**config.mk**
```make
export PLATFORM = asap7
export DESIGN_NAME = pwm_phase_driver
export DESIGN_NICKNAME = d
export VERILOG_FILES = /design/src/rtl/pwm_phase_driver.sv
export SDC_FILE = /design/constraint.sdc
export NUM_CORES = 2
export LEC_CHECK = 0
export ABC_AREA = 1
export BUFFER_PORTS_ARGS = -buffer_cell BUFx4_ASAP7_75t_R
export CAP_MARGIN = 20
export CORE_MARGIN = 1
export CORE_UTILIZATION = 35
export CORNER = BC
export CTS_BUF_LIST = BUFx2_ASAP7_75t_R
export CTS_CLUSTER_SIZE = 20
export DETAILED_ROUTE_END_ITERATION = 7
export SYNTH_ARGS = -nofsm -noshare
export SYNTH_HDL_FRONTEND = slang
export SYNTH_SLANG_ARGS = --single-unit
export TNS_END_PERCENT = 5
```
**constraint.sdc**
```tcl
# times in ps, capacitances in fF
create_clock -name clk -period 320 [get_ports clk]
set_clock_uncertainty 15 [all_clocks]
set_input_delay 32 -clock clk [delete_from_list [all_inputs] [get_ports clk]]
set_output_delay 32 -clock clk [all_outputs]
set_load 0.5 [all_outputs]
```
**src/rtl/pwm_phase_driver.sv**
```systemverilog
// Multi-channel phase-shifted PWM generator with a shared 8-bit period counter.
// New phase profiles are double-buffered and swapped in only at a period wrap or while disabled.
module pwm_phase_driver #(
  parameter int unsigned NUM_CHANNELS = 64,
  parameter int unsigned CLK_DIV      = 1,
  parameter int unsigned DUTY         = 128
) (
  input  logic                         clk,
  input  logic                         rst,
  input  logic                         en,
  input  logic [NUM_CHANNELS-1:0][7:0] phases_in,
  input  logic                         phases_valid,
  output logic [NUM_CHANNELS-1:0]      pwm_out,
  output logic                         period_start,
  output logic                         update_ack
);

  localparam logic [15:0] PRESC_MAX = 16'(CLK_DIV - 1);
  localparam logic [7:0]  DUTY_C    = 8'(DUTY);

  logic [15:0]                   presc_q,     presc_d;
  logic [7:0]                    phase_cnt_q, phase_cnt_d;
  logic [NUM_CHANNELS-1:0][7:0]  shadow_q,    shadow_d;
  logic [NUM_CHANNELS-1:0][7:0]  active_q,    active_d;
  logic                          pending_q,   pending_d;
  logic [NUM_CHANNELS-1:0]       pwm_q,       pwm_d;
  logic                          period_start_q, period_start_d;
  logic                          update_ack_q,   update_ack_d;

  logic tick;
  logic wrap;
  logic apply;

  // NOTE: every variable gets a default at the top of always_comb so no path
  // leaves it unassigned, which is what would otherwise infer a latch.
  always_comb begin
    presc_d        = '0;
    phase_cnt_d    = '0;
    tick           = (presc_q == PRESC_MAX);
    wrap           = en && tick && (phase_cnt_q == 8'hFF);
    // A pending profile goes live at the period wrap, or at once while idle.
    apply          = pending_q && (wrap || !en);

    if (en) begin
      presc_d     = tick ? '0 : presc_q + 16'd1;
      phase_cnt_d = tick ? phase_cnt_q + 8'd1 : phase_cnt_q;
    end

    // Apply reads the old shadow, so a coincident capture stays pending.
    shadow_d       = phases_valid ? phases_in : shadow_q;
    active_d       = apply ? shadow_q : active_q;
    pending_d      = phases_valid || (pending_q && !apply);
    period_start_d = wrap;
    update_ack_d   = apply;

    for (int i = 0; i < int'(NUM_CHANNELS); i++) begin
      pwm_d[i] = en && (8'(phase_cnt_q - active_q[i]) < DUTY_C);
    end
  end

  // NOTE: the phase buffers are plain flops, not RAM, so they are cleared by
  // the async reset like every other state bit; pwm_out drops with it.
  always_ff @(posedge clk or negedge rst) begin
    if (!rst) begin
      presc_q        <= '0;
      phase_cnt_q    <= '0;
      shadow_q       <= '0;
      active_q       <= '0;
      pending_q      <= 1'b0;
      pwm_q          <= '0;
      period_start_q <= 1'b0;
      update_ack_q   <= 1'b0;
    end else begin
      // NOTE: non-blocking assignments so every flop samples pre-edge values.
      presc_q        <= presc_d;
      phase_cnt_q    <= phase_cnt_d;
      shadow_q       <= shadow_d;
      active_q       <= active_d;
      pending_q      <= pending_d;
      pwm_q          <= pwm_d;
      period_start_q <= period_start_d;
      update_ack_q   <= update_ack_d;
    end
  end

  assign pwm_out      = pwm_q;
  assign period_start = period_start_q;
  assign update_ack   = update_ack_q;

endmodule

```
==> impl_metrics.env <==
export IMPL_failed_checks="hold timing"
export IMPL_hold_slack_ps=-43.2
export IMPL_num_io_pins=582
export IMPL_power_density_nw_per_um2=10500
export IMPL_netlist_area_leader_share=0.419
export IMPL_drive_gt1_frac=0.480
export IMPL_place_congestion=0.560
export IMPL_fillers=11700
export IMPL_multi_input_area_um2=481
export IMPL_wirelength_mm=33.6
export IMPL_fp_dieH_um=55.7
export IMPL_wire_per_inst_um=2.35
export IMPL_swShare=0.410
export IMPL_p_comb_frac=0.420
export IMPL_grt_max_degree=95
export IMPL_hold_viol=44
export IMPL_syn_area_um2=1010
export IMPL_arrival_ps=410
export IMPL_sequentialPowerShare=0.350
export IMPL_cts_root_buffer="BUFx2"
export IMPL_grt_total_usage=0.101
export IMPL_vias=91400
export IMPL_syn_area_per_cell_um2=0.137
export IMPL_yosys_top_cells_area="DFFASRHQNx1 (42%), NAND2x2 (13%), NOR2x1 (10%)"
export IMPL_cts_buffers=207
export IMPL_grt_pass1_vias=72100
export IMPL_synth_seq_cells=1115
export IMPL_ff_latch_area_um2=423
export IMPL_dp_final_hpwl_mm=17.6
export IMPL_n_antenna_cell=0
export IMPL_criticalPathCategory="flip-flop to flip-flop"
export IMPL_fin_crit_ps=320
export IMPL_overflow=0
export IMPL_grt_pass1_wl_mm=39.8
export IMPL_avgViaCountPerCell=6.41
export IMPL_fp_dieW_um=55.7
export IMPL_ys_seq_area_frac=0.419
export IMPL_wl_m3_mm=17.9
export IMPL_fin_util=0.512
export IMPL_drc=0
export IMPL_holdCritPathClass="input pin to flip-flop"
export IMPL_yosys_top_cells_count="INVx1 (1515), NOR2x1 (1160), DFFASRHQNx1 (1115), NAND2x2 (872), OAI21x1 (851)"
export IMPL_irDropWorstVdd_uv=4580
export IMPL_drv_slew=0
export IMPL_place_port_buffers=581
export IMPL_synth_area_leader_cell="DFFASRHQNx1"
export IMPL_synthCells=7390
export IMPL_cap_viol_max_count=0
export IMPL_worstSkewPairLatency_ps=117
export IMPL_clockPowerShare=0.230
export IMPL_p_leak_nw=763
export IMPL_htreeDepth=4
export IMPL_syn_to_final_growth_pct=45.3
export IMPL_drt_iter0_markers=1631
export IMPL_cts_sinks=1115
export IMPL_synth_flop_cell="DFFASRHQNx1"
export IMPL_worstMarginPinSlew_ps=288
export IMPL_nets=14000
export IMPL_synth_most_common_cell="INVx1"
export IMPL_crit_path_start_kind="flip-flop"
export IMPL_worst_slew_margin_rel=0.101
export IMPL_outcome="complete, but fails checks"
export IMPL_ant_nets=0
export IMPL_start_util=0.352
export IMPL_cts_tree="built"
export IMPL_internal_power_w=0.00905
export IMPL_setup_viol=0
export IMPL_async_reset_ff_frac=1.00
export IMPL_wl_m2_mm=10.1
export IMPL_drt_first_pass_iters=4
export IMPL_wl_m4_mm=3.20
export IMPL_crit_required_ps=410
export IMPL_worst_slack_ps=0.154
export IMPL_place_ws_ps=24.1
export IMPL_rows=198
export IMPL_fin_crit_sh=1.00
export IMPL_yosysUniqueCellTypes=28
export IMPL_die_area_um2=3100
export IMPL_clk_path_buf_depth=4
export IMPL_yosys_warnings=1
export IMPL_coreArea_um2=2870
export IMPL_switching_power_w=0.00630
export IMPL_cp_max_fo=59
export IMPL_fmax_mhz=3130
export IMPL_clk_pin_slew_ps=21
export IMPL_end_kind="flip-flop"
export IMPL_setup_tns_ps=0
## per-layer routing
layer,vias up,share of wire,GRT usage
M1,33400,-,-
M2,49500,0.30,0.226
M3,6929,0.53,0.223
M4,1482,0.095,0.0176
M5,28,0.066,0.0216
M6,24,0.00015,0.0000197
M7,-,0.0022,0.000425
## final timing paths
kind	slack, ps	to	cells after the start	startpoint
max	0.2	active_q[274]$_DFFE_PN0P_	4	pending_q$_DFF_PN0_
min	-43	shadow_q[385]$_DFFE_PN0P_	5	phases_in[385]
max reg2reg	0.2	active_q[274]$_DFFE_PN0P_	4	pending_q$_DFF_PN0_
min reg2reg	29	presc_q[8]$_DFF_PN0_	1	presc_q[8]$_DFF_PN0_
max in group asynchronous	121	active_q[178]$_DFFE_PN0P_	8	rst
min in group asynchronous	21	active_q[329]$_DFFE_PN0P_	7	rst
## cell type report
type / instances / area share
Clock inverter: 60 / 0.00307
Tap cell: 596 / 0.0118
Sequential cell: 1115 / 0.288
Timing Repair Buffer: 5197 / 0.276
Clock buffer: 299 / 0.0148
Multi-Input combinational cell: 4365 / 0.328
Tie cell: 1115 / 0.0332
Inverter: 1515 / 0.0453
## flip-flops by register name, summed over array words and instances (netlist names)
name,cells
pending_q,1
pwm_out,64
phase_cnt_q,8
presc_q,16
active_q,512
update_ack,1
period_start,1
shadow_q,512
## layout by cell type (no fill, tap or decap), drive strengths merged, types with 3 or more instances in the layout
| cell type | instances |
|---|---|
| AND2 | 7 |
| AND3 | 24 |
| AO21 | 520 |
| AOI21 | 200 |
| AOI22 | 65 |
| BUF | 5496 |
| CKINVDC | 3 |
| DFFASRHQN | 1115 |
| INV | 1572 |
| MAJ | 6 |
| NAND2 | 1336 |
| NAND3 | 77 |
| NOR2 | 1163 |
| OA21 | 10 |
| OAI21 | 851 |
| OAI22 | 4 |
| TIEHI | 1115 |
| XNOR2 | 85 |
| XOR2 | 11 |
## metrics by stage
step                instances  power (W)  area, um^2
global route            14300     0.0159        1470
finish                  14300     0.0154        1470
CTS                     11900     0.0143        1290
global placement         9534     0.0102        1120
detailed placement       9534     0.0103        1120
floorplan                8504    0.00938        1060
## worst max-delay path, stage by stage (launching register included)
cell and delay [ps]:
DFFASRHQNx1 68, BUFx6f 31, BUFx6f 31, OAI21x1 47, NAND2x2 8
## repair_timing
| action | in CTS | in global routing |
|---|---|---|
| setup endpoints to repair | 0 | 65 |
| hold buffers | 1980 | 2382 |
| setup buffers | 0 | 7 |
| resized for setup | 0 | 3 |
| hold endpoints to repair | 2055 | 448 |
## cell families (layout without fill, tap and decap cells)
logic type               Yosys count  count (layout)  share of synthesized area
AO/OA/AOI/OAI                   1652            1652                      0.178
buffers and inverters           1909            7071                      0.105
flip-flops                      1115            1115                      0.419
adder cells (fa/ha/maj)            6               6                   0.000780
AND/OR/NAND/NOR                 2611            2611                      0.282
XOR/XNOR                          96              96                     0.0152
other                              1            1115                  0.0000433
## power groups by stage
stage / clock, W / combinational [W] / sequential, W
after floorplan: 0 / 0.00399 / 0.00538
after global placement: 0 / 0.00479 / 0.00546
after detailed placement: 0 / 0.00483 / 0.00546
after CTS: 0.00346 / 0.00549 / 0.00535
after global routing: 0.00374 / 0.00671 / 0.00540
final: 0.00353 / 0.00645 / 0.00537
(Power assumes the default switching activity.)
